### src/rtl/viterbi_in_ctrl.sv
// -----------------------------------------------------------------------------
// viterbi_in_ctrl
//
// Input controller for a Viterbi decoder. It reads a frame of 16-bit
// received words from a word memory and streams each word out as eight
// 2-bit symbol pairs, MSB pair first, to the branch-metric unit. While one
// word is being shifted out, the next word is fetched into a one-entry
// prefetch buffer. This keeps the symbol stream gap-free when the consumer
// never stalls.
//
// Ports
//   clk           system clock; all state changes on the rising edge
//   rst           asynchronous, active-high reset
//   i_start       one-cycle frame request; only looked at in IDLE
//   i_abort       synchronous frame cancel; returns to IDLE, no done pulse
//   i_base_addr   first word address of the frame (latched on start)
//   i_frame_len   number of words in the frame (latched on start)
//   o_mem_rd      word read strobe
//   o_mem_addr    read address, meaningful while o_mem_rd=1
//   i_mem_rdata   read data, valid exactly one cycle after o_mem_rd
//   o_sym_data    current symbol pair (shift_reg[15:14])
//   o_sym_valid   symbol pair available
//   i_sym_ready   consumer accepts the symbol pair
//   o_busy        high from the cycle after an accepted start until DONE exits
//   o_done        one-cycle completion pulse
//   o_sym_cnt     symbol pairs transferred in the current/last frame
//   o_state       FSM state, for observation only
//
// Symbol handshake: a pair transfers on a rising edge where o_sym_valid and
// i_sym_ready are both high. Once o_sym_valid is raised, o_sym_valid and
// o_sym_data hold steady until that transfer happens. The only exceptions
// are abort and reset, which withdraw the symbol.
// -----------------------------------------------------------------------------
module viterbi_in_ctrl #(
    parameter int ADDR_W = 10
) (
    input  logic              clk,
    input  logic              rst,
    input  logic              i_start,
    input  logic              i_abort,
    input  logic [ADDR_W-1:0] i_base_addr,
    input  logic [ADDR_W:0]   i_frame_len,
    output logic              o_mem_rd,
    output logic [ADDR_W-1:0] o_mem_addr,
    input  logic [15:0]       i_mem_rdata,
    output logic [1:0]        o_sym_data,
    output logic              o_sym_valid,
    input  logic              i_sym_ready,
    output logic              o_busy,
    output logic              o_done,
    output logic [ADDR_W+3:0] o_sym_cnt,
    output logic [2:0]        o_state
);

    typedef enum logic [2:0] {
        S_IDLE  = 3'd0,
        S_FETCH = 3'd1,
        S_WAIT  = 3'd2,
        S_SHIFT = 3'd3,
        S_DONE  = 3'd4
    } state_t;

    localparam logic [ADDR_W-1:0] ADDR_ONE = {{(ADDR_W-1){1'b0}}, 1'b1};
    localparam logic [ADDR_W:0]   LEN_ONE  = {{ADDR_W{1'b0}}, 1'b1};
    localparam logic [ADDR_W+3:0] CNT_ONE  = {{(ADDR_W+3){1'b0}}, 1'b1};
    localparam logic [2:0]        LAST_PAIR = 3'd7;

    // Control state
    state_t            r_state;
    logic [ADDR_W-1:0] r_next_addr;   // address of the next word to read
    logic [ADDR_W:0]   r_words_left;  // words of the frame not yet read
    logic [15:0]       r_shift;       // word currently being shifted out
    logic [2:0]        r_pair;        // index of the pair at r_shift[15:14]
    logic [15:0]       r_pf_buf;      // prefetched next word
    logic              r_pf_valid;    // r_pf_buf holds an unconsumed word
    logic              r_pf_cap;      // prefetch data arrives this cycle

    // Registered outputs
    logic              r_mem_rd;
    logic [ADDR_W-1:0] r_mem_addr;
    logic              r_sym_valid;
    logic              r_busy;
    logic              r_done;
    logic [ADDR_W+3:0] r_sym_cnt;

    // Combinational helpers
    logic w_hs;          // symbol transfer on this edge
    logic w_last_pair;   // the pair on offer is the last of its word
    logic w_more_words;  // frame still has unread words
    logic w_word_end;    // pair 7 transfers on this edge
    logic w_pf_issue;    // start a prefetch read in the next cycle

    assign w_hs         = r_sym_valid & i_sym_ready;
    assign w_last_pair  = (r_pair == LAST_PAIR);
    assign w_more_words = (r_words_left != '0);
    assign w_word_end   = w_hs & w_last_pair;

    // At most one read is in flight, and the buffer holds only one word.
    // At the end of a word with an empty buffer, the FETCH path issues the
    // read instead, so prefetch stands aside in that case.
    assign w_pf_issue = (r_state == S_SHIFT) && w_more_words && !r_pf_valid &&
                        !r_mem_rd && !r_pf_cap && !w_word_end;

    always_ff @(posedge clk or posedge rst) begin
        if (rst) begin
            r_state      <= S_IDLE;
            r_next_addr  <= '0;
            r_words_left <= '0;
            r_shift      <= '0;
            r_pair       <= '0;
            r_pf_buf     <= '0;
            r_pf_valid   <= 1'b0;
            r_pf_cap     <= 1'b0;
            r_mem_rd     <= 1'b0;
            r_mem_addr   <= '0;
            r_sym_valid  <= 1'b0;
            r_busy       <= 1'b0;
            r_done       <= 1'b0;
            r_sym_cnt    <= '0;
        end else begin
            r_done <= 1'b0;

            // A transfer is counted even when abort arrives with it.
            if (w_hs) begin
                r_sym_cnt <= r_sym_cnt + CNT_ONE;
            end

            if (i_abort) begin
                r_state     <= S_IDLE;
                r_mem_rd    <= 1'b0;
                r_sym_valid <= 1'b0;
                r_pf_valid  <= 1'b0;
                r_pf_cap    <= 1'b0;
                r_busy      <= 1'b0;
            end else begin
                case (r_state)
                    S_IDLE: begin
                        if (i_start) begin
                            r_busy    <= 1'b1;
                            r_sym_cnt <= '0;
                            if (i_frame_len == '0) begin
                                // Empty frame: finish without touching memory.
                                r_state <= S_DONE;
                                r_done  <= 1'b1;
                            end else begin
                                r_state      <= S_FETCH;
                                r_mem_rd     <= 1'b1;
                                r_mem_addr   <= i_base_addr;
                                r_next_addr  <= i_base_addr + ADDR_ONE;
                                r_words_left <= i_frame_len - LEN_ONE;
                            end
                        end
                    end

                    S_FETCH: begin
                        // The read strobe is high for this single cycle.
                        r_mem_rd <= 1'b0;
                        r_pf_cap <= 1'b0;
                        r_state  <= S_WAIT;
                    end

                    S_WAIT: begin
                        r_shift     <= i_mem_rdata;
                        r_pair      <= '0;
                        r_sym_valid <= 1'b1;
                        r_state     <= S_SHIFT;
                    end

                    S_SHIFT: begin
                        // Any read seen in SHIFT is a prefetch. Its data
                        // lands one cycle later.
                        r_pf_cap <= r_mem_rd;
                        if (r_pf_cap) begin
                            r_pf_buf   <= i_mem_rdata;
                            r_pf_valid <= 1'b1;
                        end

                        if (w_pf_issue) begin
                            r_mem_rd     <= 1'b1;
                            r_mem_addr   <= r_next_addr;
                            r_next_addr  <= r_next_addr + ADDR_ONE;
                            r_words_left <= r_words_left - LEN_ONE;
                        end else begin
                            r_mem_rd <= 1'b0;
                        end

                        if (w_hs) begin
                            if (w_last_pair) begin
                                if (r_pf_valid) begin
                                    // Next word is ready: no bubble.
                                    r_shift    <= r_pf_buf;
                                    r_pf_valid <= 1'b0;
                                    r_pair     <= '0;
                                end else if (w_more_words) begin
                                    r_sym_valid  <= 1'b0;
                                    r_state      <= S_FETCH;
                                    r_mem_rd     <= 1'b1;
                                    r_mem_addr   <= r_next_addr;
                                    r_next_addr  <= r_next_addr + ADDR_ONE;
                                    r_words_left <= r_words_left - LEN_ONE;
                                end else begin
                                    r_sym_valid <= 1'b0;
                                    r_state     <= S_DONE;
                                    r_done      <= 1'b1;
                                end
                            end else begin
                                r_shift <= {r_shift[13:0], 2'b00};
                                r_pair  <= r_pair + 3'd1;
                            end
                        end
                    end

                    S_DONE: begin
                        r_busy  <= 1'b0;
                        r_state <= S_IDLE;
                    end

                    default: begin
                        r_state <= S_IDLE;
                    end
                endcase
            end
        end
    end

    assign o_mem_rd    = r_mem_rd;
    assign o_mem_addr  = r_mem_addr;
    assign o_sym_data  = r_shift[15:14];
    assign o_sym_valid = r_sym_valid;
    assign o_busy      = r_busy;
    assign o_done      = r_done;
    assign o_sym_cnt   = r_sym_cnt;
    assign o_state     = r_state;

endmodule

### config.mk
export PLATFORM = ihp-sg13g2
export DESIGN_NAME = viterbi_in_ctrl
export DESIGN_NICKNAME = d
export VERILOG_FILES = /design/src/rtl/viterbi_in_ctrl.sv
export SDC_FILE = /design/constraint.sdc
export NUM_CORES = 1
export LEC_CHECK = 0
export BUFFER_PORTS_ARGS = -buffer_cell sg13g2_buf_2
export CORE_MARGIN = 20
export CORE_UTILIZATION = 35
export DETAILED_ROUTE_END_ITERATION = 12
export SLEW_MARGIN = 15
export SYNTH_ARGS = -nofsm -noshare
export SYNTH_HDL_FRONTEND = slang
export SYNTH_SLANG_ARGS = --single-unit
export TNS_END_PERCENT = 5
### constraint.sdc
create_clock -name clk -period 1.8 [get_ports clk]
set_input_delay 0.09 -clock clk [delete_from_list [all_inputs] [get_ports clk]]
set_output_delay 0.09 -clock clk [all_outputs]
set_load 0.01 [all_outputs]
### After elaboration in Yosys (flattened, before gate mapping)

Cells that the tools add are included.

* bits of input ports: 42
* word-level logic and storage cells: 140
* flip-flop bits (word level): 89

* bitwise logic cells: 3
* reduce and logical (&&, ||, !) cells: 26
* add/sub/neg operators: 6
* equal/unequal tests: 14
* mux-type cells: 77

Operators with widths (count)
* $mux 10: 14
* $mux 11: 7
* $mux 14: 4
* $mux 16: 3
* $pmux 10 s2: 2
* $pmux 16 s2: 1
* $mux 3: 10
* $mux 1: 28
* $pmux 11 s2: 1
* $sub 11x1->11 const B: 2
* $add 10x1->10 const B: 2
* $ne 3x3->1 const B: 6
* $reduce_and 4->1: 4
* $add 14x1->14 const B: 1
* $pmux 3 s4: 1
* $logic_not 11->1: 1
* $reduce_bool 11->1: 1
* $reduce_bool 3->1: 3
* $pmux 1 s2: 4
* $eq 3x2->1 const B: 2
* $eq 3x3->1 const B: 2
* $ne 2x2->1 const B: 3
* $pmux 3 s2: 1
* $reduce_and 3->1: 2
* 11 further kinds: 21

### Logic depth before layout (Yosys ltp)

Gate-level depths: netlist of the first run.

* word-level depth: 13
* mapped depth: 10
* depth with buffers taken out: 6

### Worst setup path after synthesis of the first run

OpenSTA, ideal clock, no wires.

* path type: register -> register
* start point: register r_state[2] (netlist: o_state[2])
* end point: register r_next_addr[8]
* stages on the path, launching flop included: 11
* setup time: 129 ps
* path buffers: 4
* slack: 363 ps
* arrival: 1308 ps
* period minus slack after synthesis: 1437 ps
* required time: 1671 ps
* cell sequence: dfrbpq_1 buf_8 nand3b_1 buf_4 or4_1 buf_4 a221oi_1 buf_4 and2_2 nand3_1 o21ai_1

* longest elaborated chain between the ends: 12
* elaborated cells between the ends (all ways): 17

Ends and longest elaborated chain
* start: declaration: line 69 `state_t r_state;`
* start signal: assignment: line 106 `r_state <= S_IDLE;`
* start signal: assignment: line 129 `r_state <= S_IDLE;`
* start signal: assignment: line 143 `r_state <= S_DONE;`
* $eq 3x2->1: line 101, 136
* $logic_and 1x1->1 (3 in a row): line 101 `assign w_pf_issue = (r_state == S_SHIFT) && w_more_words && !r_pf_valid &&`
* $logic_and 1x1->1 (2 in a row): line 102 `!r_mem_rd && !r_pf_cap && !w_word_end;`
* $mux 10: line 178 `if (w_pf_issue) begin`
* $mux 10: line 194 `end else if (w_more_words) begin`
* $mux 10: line 189 `if (r_pf_valid) begin`
* $mux 10: line 188 `if (w_last_pair) begin`
* $mux 10: line 187 `if (w_hs) begin`
* $pmux 10 s2: line 136 `case (r_state)`
* end signal: assignment: line 149 `r_next_addr <= i_base_addr + ADDR_ONE;`
* end signal: assignment: line 181 `r_next_addr <= r_next_addr + ADDR_ONE;`
* end signal: assignment: line 199 `r_next_addr <= r_next_addr + ADDR_ONE;`
* end: declaration: line 70 `logic [ADDR_W-1:0] r_next_addr;`

Several ways; a longest one is shown, not always the timed one.
A chain may end at the register's enable or synchronous reset.

### Final worst setup path of the first run

* start point: register r_state[0] (netlist: o_state[0])
* end point: register r_pf_buf[8]

* longest elaborated chain between the ends: 2

Ends and longest elaborated chain
* $eq 3x2->1: line 136
* $reduce_and 3->1 (no line)
* end signal: assignment: line 174 `r_pf_buf <= i_mem_rdata;`
* end: declaration: line 74 `logic [15:0] r_pf_buf;`

Every way passes these cells.

==> reports/qor.txt, run 1 <==
Critical Path End Type - flip-flop
Synth warnings - 1
Std cell rows - 42
Largest net degree at the start of global routing - 17
CTS H-tree depth - 4
Post-route ant nets - 0
Iteration-0 DRC Markers - 160
RSZ-0062 raised after global routing - false
CP arrival - 1.80 ns
RD Place Congestion - 0.5100
Synth area leader - dfrbpq_1
Tap cell count - 0
Max Cap Viol - 0
Hold WS - 0.02137 ns
Die X-Extent - 201.5 µm
Synth Flop Type - dfrbpq_1
Status - finished with violations
Worst R2R Start - o_state[0]
Worst-Margin Slew - 0.5223 ns
Final setup vio count - 0
Total gr overflow - 0
Routed Metal2 length - 9921 µm
Worst Hold Path EP - r_pf_buf[5]
WHS Path Cells - 2
DP HPWL - 14340 µm
# nets final - 708
Final wirelength - 18800 µm
Worst-path clk slew - 0.03 ns
Cells after synthesis - 534
Area post-placement - 9879 µm²
Share of layout cells above drive strength 1 - 14.90%
Post-route setup slack - 0.1731 ns
I/O Buffers - 74
HP Class - in2reg
Die H - 201.5 µm
Period minus WS final - 1.627 ns
Clk sinks - 89
Fillers - 1545
Vias in the first global route - 4484
Cells after DPL - 631
Total negative setup slack - 0 ns
CP Launch Type - flip-flop
Synth Area per Inst - 17.10 µm²
Clk root buf - buf_8
Via Count - 4261
IO Pins - 75
All-Layer GR Usage - 6.274%
WL Metal3 - 8521 µm
Hold path startpoint - i_mem_rdata[5]
Vias per cell - 6.350
Max-fanout violation count - 1
R2R cell count - 6
Metal4 routed WL - 335 µm
Clock Skew - 0.009016 ns
Pre-Repair DR Iteration Count - 4
Max transition margin - 79.17%
CTS tree - built
Die area - 40610 µm²
Failing checks - max-fanout violations
Post-Syn Area - 9130 µm²
First-pass GRT wire length - 29480 µm
Area delta synth->final - 19.69%
Design area - 10930 µm²
Wirelength per Cell - 28.01 µm
Endpoints failing hold - 0
CTS Buf Count - 17
DP Worst Slack - 0.1644 ns
Reg2reg setup slack - 0.17 ns
Reg2Reg Capture Point - r_pf_buf[8]
Pwr Density - 560.2 nW/µm²
Max frequency - 614.7 MHz
Clk buf depth - 2
ANT cells - 0
Initial Util - 35.66%
Core area - 25600 µm²
Synth area leaders - dfrbpq_1 48%, mux2_1 12%, o21ai_1 4.9%
Non-Filler Instances - 671
Tcrit/Tclk final - 90.39%
Synth Register Bits - 89
DRC viols - 0
Top post-synthesis cells by count - 89 x dfrbpq_1, 59 x mux2_1, 49 x o21ai_1
CP required - 1.98 ns
Post-synth cell types - 33
Max-slew violation count - 0
Peak VDD IR - 0.01319 V
Initial antenna violation count - 0
Syn Nets - 576
Clock Latency Late Sink - 0.30 ns
Top layer in use - Metal5
Register area share after synthesis - 47.76%
P_leak - 984.0 nW
Yosys top cell area share - 47.76%
Critical-path maximum fanout - 8
Kind of critical path - reg2reg
Most numerous cell in the Yosys netlist - dfrbpq_1
## through the flow
step	utilization (%)	total power [mW]
2_1_floorplan	-	3.861
4_1_cts	42.68	6.159
5_1_grt	42.68	6.339
3_3_place_gp	38.58	4.115
3_5_place_dp	38.58	4.145
6_report	42.68	6.122
## worst max-delay path by stage
| stage | from | endpoint | slack (ns) | cells after the start |
|---|---|---|---|---|
| floorplan | o_state[2] | r_next_addr[8] | 0.36 | 10 |
| global placement | o_state[0] | r_pf_buf[12] | 0.28 | 6 |
| detailed placement | o_state[0] | r_pf_buf[8] | 0.16 | 6 |
| CTS | o_state[0] | r_pf_buf[8] | 0.15 | 6 |
| global route | o_state[0] | r_pf_buf[8] | 0.03 | 6 |
| finish | o_state[0] | r_pf_buf[8] | 0.17 | 6 |
## worst max-delay path: stages (launching register included)
cell and delay [ns]:
dfrbpq_1 0.21, buf_1 0.15, nand2b_1 0.14, nor2_1 0.26, and3_1 0.34, buf_1 0.22
mux2_1 0.20
## final cells by class
type / instances / area [µm²] / area share, %
clock inverters: 7 / 38.10 / 0.3487
multi-input cells: 379 / 4248 / 38.87
inverters: 29 / 159.7 / 1.461
clock buffers: 17 / 749.3 / 6.857
flip-flops and latches: 89 / 4360 / 39.90
repair buffers: 150 / 1374 / 12.57
## registers in the layout (all words and copies together) (netlist names), 3 cells and up
signal	flops
r_words_left	11
o_sym_cnt	14
r_pf_buf	16
o_state	3
o_mem_addr	10
r_next_addr	10
r_shift	16
r_pair	3
## metal layers
layer / up-vias / track usage (%)
Metal5: - / 0
Metal4: 6 / 0
Metal3: 78 / 10.25
Metal1: 2218 / -
Metal2: 1959 / 15.38
## cell families (layout without fill, tap and decap cells)
logic type / after synthesis / in the layout / share of synthesized area, %
XOR/XNOR: 29 / 29 / 4.611
multiplexers: 59 / 59 / 11.73
AND/OR/NAND/NOR: 178 / 178 / 17.79
buffers and inverters: 66 / 203 / 5.724
flip-flops: 89 / 89 / 47.76
AO/OA/AOI/OAI: 113 / 113 / 12.39
## what timing repair did
item / 4_1_cts / 5_1_grt
hold buffers: 16 / 0
endpoints found under the hold margin: 17 / 0
setup buffers: 0 / 0
resized for setup: 0 / 0
## placed cells by master (no fill, tap or decap), types with 2 or more instances in the layout
master and count:
dfrbpq_1 89, buf_2 77, mux2_1 59, buf_1 57
o21ai_1 49, nor2_1 42, inv_1 35, nand2_1 33
a21oi_1 25, a22oi_1 25, nand3_1 21, xor2_1 19
buf_16 16, dlygate4sd3_1 16, nor3_1 15, and2_1 13
xnor2_1 10, and3_1 8, a21o_1 8, or2_1 7
and4_1 7, nand4_1 7, nand2b_1 6, or3_1 5
nor4_1 5, a221oi_1 5, nor2b_1 3, nor3_2 2
## power breakdown
part,switching [mW],total (mW),internal (mW)
Combinational,0.392,0.793,0.401
Sequential,0.182,3.36,3.17
Clock,0.633,1.97,1.34
Total,1.21,6.12,4.91
Note: power is estimated with default switching activity, not from simulation.
==> inputs of run 2 (changes only) <==
--- a/config.mk
+++ b/config.mk
@@ -6,7 +6,6 @@
 export NUM_CORES = 1
 export LEC_CHECK = 0
 export BUFFER_PORTS_ARGS = -buffer_cell sg13g2_buf_2
-export CORE_MARGIN = 20
 export CORE_UTILIZATION = 35
 export DETAILED_ROUTE_END_ITERATION = 12
 export SLEW_MARGIN = 15
==> reports/qor.txt, run 2 (synthesized netlist as in run 1, its figures left out) <==
Status - finished with violations
Failing checks - max-fanout violations
Endpoints failing hold - 0
Critical-path maximum fanout - 7
Die area - 38620 µm²
Critical Path End Type - flip-flop
Commonest cells after routing, fill and taps aside - 89 x dfrbpq_1, 78 x buf_2, 59 x mux2_1
Area delta synth->final - 19.55%
CTS H-tree depth - 4
Clk root buf - buf_8
Max frequency - 639.3 MHz
Share of layout cells above drive strength 1 - 15.27%
Clock Skew - 0.004479 ns
Vias in the first global route - 4467
Tcrit/Tclk final - 86.90%
Final setup vio count - 0
Cells after DPL - 629
Critical Path Most Common Cell - buf_1
Cell Chain, Critical Path - buf_1, or3_1, nor2_1, a221oi_1, buf_1, buf_1, buf_1, o21ai_1, a22oi_1
CP top delay family - buffers and inverters
CP arrival - 1.73 ns
Critical Path Max Stage Delay - 0.22 ns
Peak VDD IR - 0.01018 V
Core area - 25530 µm²
DRC viols - 0
Total negative setup slack - 0 ns
Vias per cell - 6.419
Clk buf depth - 2
Max-fanout violation count - 1
Post-route setup slack - 0.2357 ns
Max-slew violation count - 0
CP Launch Type - flip-flop
WL Metal3 - 8153 µm
Routed Metal2 length - 9736 µm
Initial Util - 35.76%
Max transition margin - 82.32%
Total gr overflow - 0
Iteration-0 DRC Markers - 241
Fillers - 1555
Max Cap Viol - 0
Clock Latency Late Sink - 0.30 ns
I/O Buffers - 74
Worst-path clk slew - 0.03 ns
Wirelength per Cell - 27.68 µm
DP HPWL - 14210 µm
Std cell rows - 42
Final wirelength - 18490 µm
Clk sinks - 89
Pre-Repair DR Iteration Count - 4
Design area - 10920 µm²
Die H - 196.5 µm
Pwr Density - 561.1 nW/µm²
HP Class - in2reg
ANT cells - 0
P_leak - 978.6 nW
Commonest non-fill, non-tap cell in the layout - dfrbpq_1
# nets final - 705
All-Layer GR Usage - 6.571%
CP bufs+invs - 4
CP max stage cell - dfrbpq_1
CP required - 1.96 ns
Via Count - 4288
Kind of critical path - reg2reg
RSZ-0062 raised after global routing - false
Worst-Margin Slew - 0.4432 ns
DP Worst Slack - 0.2735 ns
Non-Filler Instances - 668
Area of the multi-input gates - 4248 µm²
Die X-Extent - 196.5 µm
Metal4 routed WL - 570 µm
Post-route ant nets - 0
Tap cell count - 0
Reg area - 4360 µm²
Period minus WS final - 1.564 ns
Area post-placement - 9883 µm²
RD Place Congestion - 0.4981
Initial antenna violation count - 0
First-pass GRT wire length - 29460 µm
CTS Buf Count - 17
CTS tree - built
IO Pins - 75
Largest net degree at the start of global routing - 17
==> run 2: path summary, 6_finish.rpt <==
path | from | end | slack (ns) | cells after the start
max | o_state[2] | r_next_addr[5] | 0.24 | 9
min | i_mem_rdata[8] | r_pf_buf[8] | 0.02 | 2
max reg2reg | o_state[2] | r_next_addr[5] | 0.24 | 9
min reg2reg | o_mem_addr[8] | o_mem_addr[8] | 0.29 | 2
max in group asynchronous | rst | r_shift[4] | 1.16 | 4
min in group asynchronous | rst | r_pf_valid | 0.07 | 2
==> run 2: what timing repair did <==
action                                 in CTS  in global routing
hold buffers                               15                  0
setup buffers                               0                  0
endpoints found under the hold margin      15                  0
resized for setup                           0                  0
==> run 2: where the power goes <==
group / internal [mW] / total, mW / switching [mW]
combinational: 0.401 / 0.795 / 0.395
clock: 1.34 / 1.98 / 0.639
sequential: 3.17 / 3.35 / 0.175
==> run 2: layer usage <==
layer / vias up / share of wire (%) / GRT usage (%)
Metal2: 1965 / 53 / 16.40
Metal5: - / 0.16 / 0
Metal1: 2210 / - / -
Metal3: 109 / 44 / 10.51
Metal4: 4 / 3.1 / 0
==> run 2: area by class of cell <==
class,count,share of cell area [%]
flip-flops and latches,89,39.94
multi-input cells,379,38.91
repair buffers,147,12.47
clock buffers,17,6.865
inverters,29,1.463
clock inverters,7,0.3491
==> run 2: through the flow <==
stage / total power, mW / utilization, % / hold WS (ns)
3_3_place_gp: 4.112 / 38.71 / 0.2812
5_1_grt: 6.361 / 42.76 / 0.001140
3_5_place_dp: 4.141 / 38.71 / 0.2817
4_1_cts: 6.158 / 42.76 / 0.0002255
6_report: 6.124 / 42.76 / 0.01934
2_1_floorplan: 3.861 / - / 0.2192
==> inputs of run 3 (changes only) <==
--- a/config.mk
+++ b/config.mk
@@ -6,8 +6,12 @@
 export NUM_CORES = 1
 export LEC_CHECK = 0
 export BUFFER_PORTS_ARGS = -buffer_cell sg13g2_buf_2
+export CELL_PAD_IN_SITES_DETAIL_PLACEMENT = 1
+export CELL_PAD_IN_SITES_GLOBAL_PLACEMENT = 2
 export CORE_UTILIZATION = 35
 export DETAILED_ROUTE_END_ITERATION = 12
+export PLACE_DENSITY_LB_ADDON = 0.1
+export RECOVER_POWER = 25
 export SLEW_MARGIN = 15
 export SYNTH_ARGS = -nofsm -noshare
 export SYNTH_HDL_FRONTEND = slang
==> reports/qor.txt, run 3 (synthesized netlist as in run 1, its figures left out) <==
Max frequency - 605.8 MHz
Initial Util - 35.76%
Via Count - 4255
Std cell rows - 42
Critical Path Max Stage Delay - 0.26 ns
Die X-Extent - 196.5 µm
Critical-path maximum fanout - 8
Largest net degree at the start of global routing - 17
IO Pins - 75
HP Class - in2reg
Cell Chain, Critical Path - nand3b_1, buf_2, buf_1, buf_1, o21ai_1, buf_1, a22oi_1
Max Cap Viol - 0
Tcrit/Tclk final - 91.71%
CP required - 1.98 ns
Commonest non-fill, non-tap cell in the layout - dfrbpq_1
CTS Buf Count - 17
Final setup vio count - 0
CP top delay family - buffers and inverters
Max-fanout violation count - 1
Pwr Density - 559.6 nW/µm²
Commonest cells after routing, fill and taps aside - 89 x dfrbpq_1, 79 x buf_2, 59 x mux2_1
# nets final - 710
Area of the multi-input gates - 4248 µm²
Clk buf depth - 2
CTS H-tree depth - 4
CP Launch Type - flip-flop
Status - finished with violations
Post-route ant nets - 0
Total gr overflow - 0
RD Place Congestion - 0.5081
Critical Path End Type - flip-flop
Setup bufs post-CTS - 0
Die H - 196.5 µm
Worst-path clk slew - 0.03 ns
Cts repair resizes - 0
Critical Path Most Common Cell - buf_1
Core area - 25530 µm²
Clock Skew - 0.01427 ns
All-Layer GR Usage - 7.051%
Worst-Margin Slew - 0.5584 ns
Iteration-0 DRC Markers - 159
Area delta synth->final - 20.31%
Clk root buf - buf_8
CP max stage cell - o21ai_1
Max-slew violation count - 0
Wirelength per Cell - 29.46 µm
Peak VDD IR - 0.02061 V
RSZ-0062 raised after global routing - false
Vias in the first global route - 4729
ANT cells - 0
Kind of critical path - reg2reg
Initial antenna violation count - 0
Tap cell count - 0
Post-layout util - 43.03%
Vias per cell - 6.322
CP arrival - 1.83 ns
First-pass GRT wire length - 31590 µm
Total negative setup slack - 0 ns
Die area - 38620 µm²
Fillers - 1749
Final wirelength - 19830 µm
DRC viols - 0
Hold WS - 0.01727 ns
Endpoints failing hold - 0
Clk sinks - 89
P_leak - 919.6 nW
Period minus WS final - 1.651 ns
CP bufs+invs - 4
Failing checks - max-fanout violations
Reg area - 4360 µm²
DP HPWL - 15260 µm
Clock Latency Late Sink - 0.31 ns
I/O Buffers - 74
Share of layout cells above drive strength 1 - 15.45%
Pre-Repair DR Iteration Count - 4
CTS tree - built
Max transition margin - 77.73%
[run 3: per-stage QoR]
stage / area [µm²] / setup slack [ns] / instances / total power, mW
floorplan: 9132 / 0.3629 / 534 / 3.861
finish: 10980 / 0.1493 / 673 / 6.146
detailed placement: 9956 / 0.1076 / 634 / 4.163
global route: 10980 / 0.007152 / 673 / 6.398
CTS: 10990 / 0.1212 / 673 / 6.200
global placement: 9956 / 0.1854 / 634 / 4.144
[run 3: path summary, 6_finish.rpt]
| check | start | endpoint | slack (ns) | depth (start not counted) |
|---|---|---|---|---|
| max | o_state[1] | o_mem_addr[2] | 0.15 | 7 |
| min | i_mem_rdata[1] | r_pf_buf[1] | 0.02 | 2 |
| max reg2reg | o_state[1] | o_mem_addr[2] | 0.15 | 7 |
| min reg2reg | o_mem_addr[8] | o_mem_addr[8] | 0.29 | 2 |
| max in group asynchronous | rst | o_mem_addr[1] | 1.06 | 5 |
| min in group asynchronous | rst | r_shift[14] | 0.08 | 2 |
[run 3: routing by layer]
layer	up-vias	wire length, µm	global-route usage [%]
Metal5	-	0	0
Metal4	0	105	0
Metal3	27	9054	11.64
Metal2	2004	10670	17.13
Metal1	2224	-	-
[run 3: power breakdown]
group          switching, mW  total (mW)  internal (mW)
clock network          0.652        2.00           1.34
logic                  0.396       0.801          0.405
registers              0.178        3.35           3.17
[run 3: final cells by class]
class                      instances  area share (%)
timing repair buffer             152           13.03
clock inverter                     7          0.3469
multi-input combinational        379           38.67
sequential                        89           39.69
clock buffer                      17           6.822
inverter                          29           1.437
[run 3: what timing repair did]
| action | CTS | global route |
|---|---|---|
| endpoints found under the setup margin | 0 | 0 |
| hold endpoints to repair | 15 | 0 |
| hold buffers | 15 | 0 |
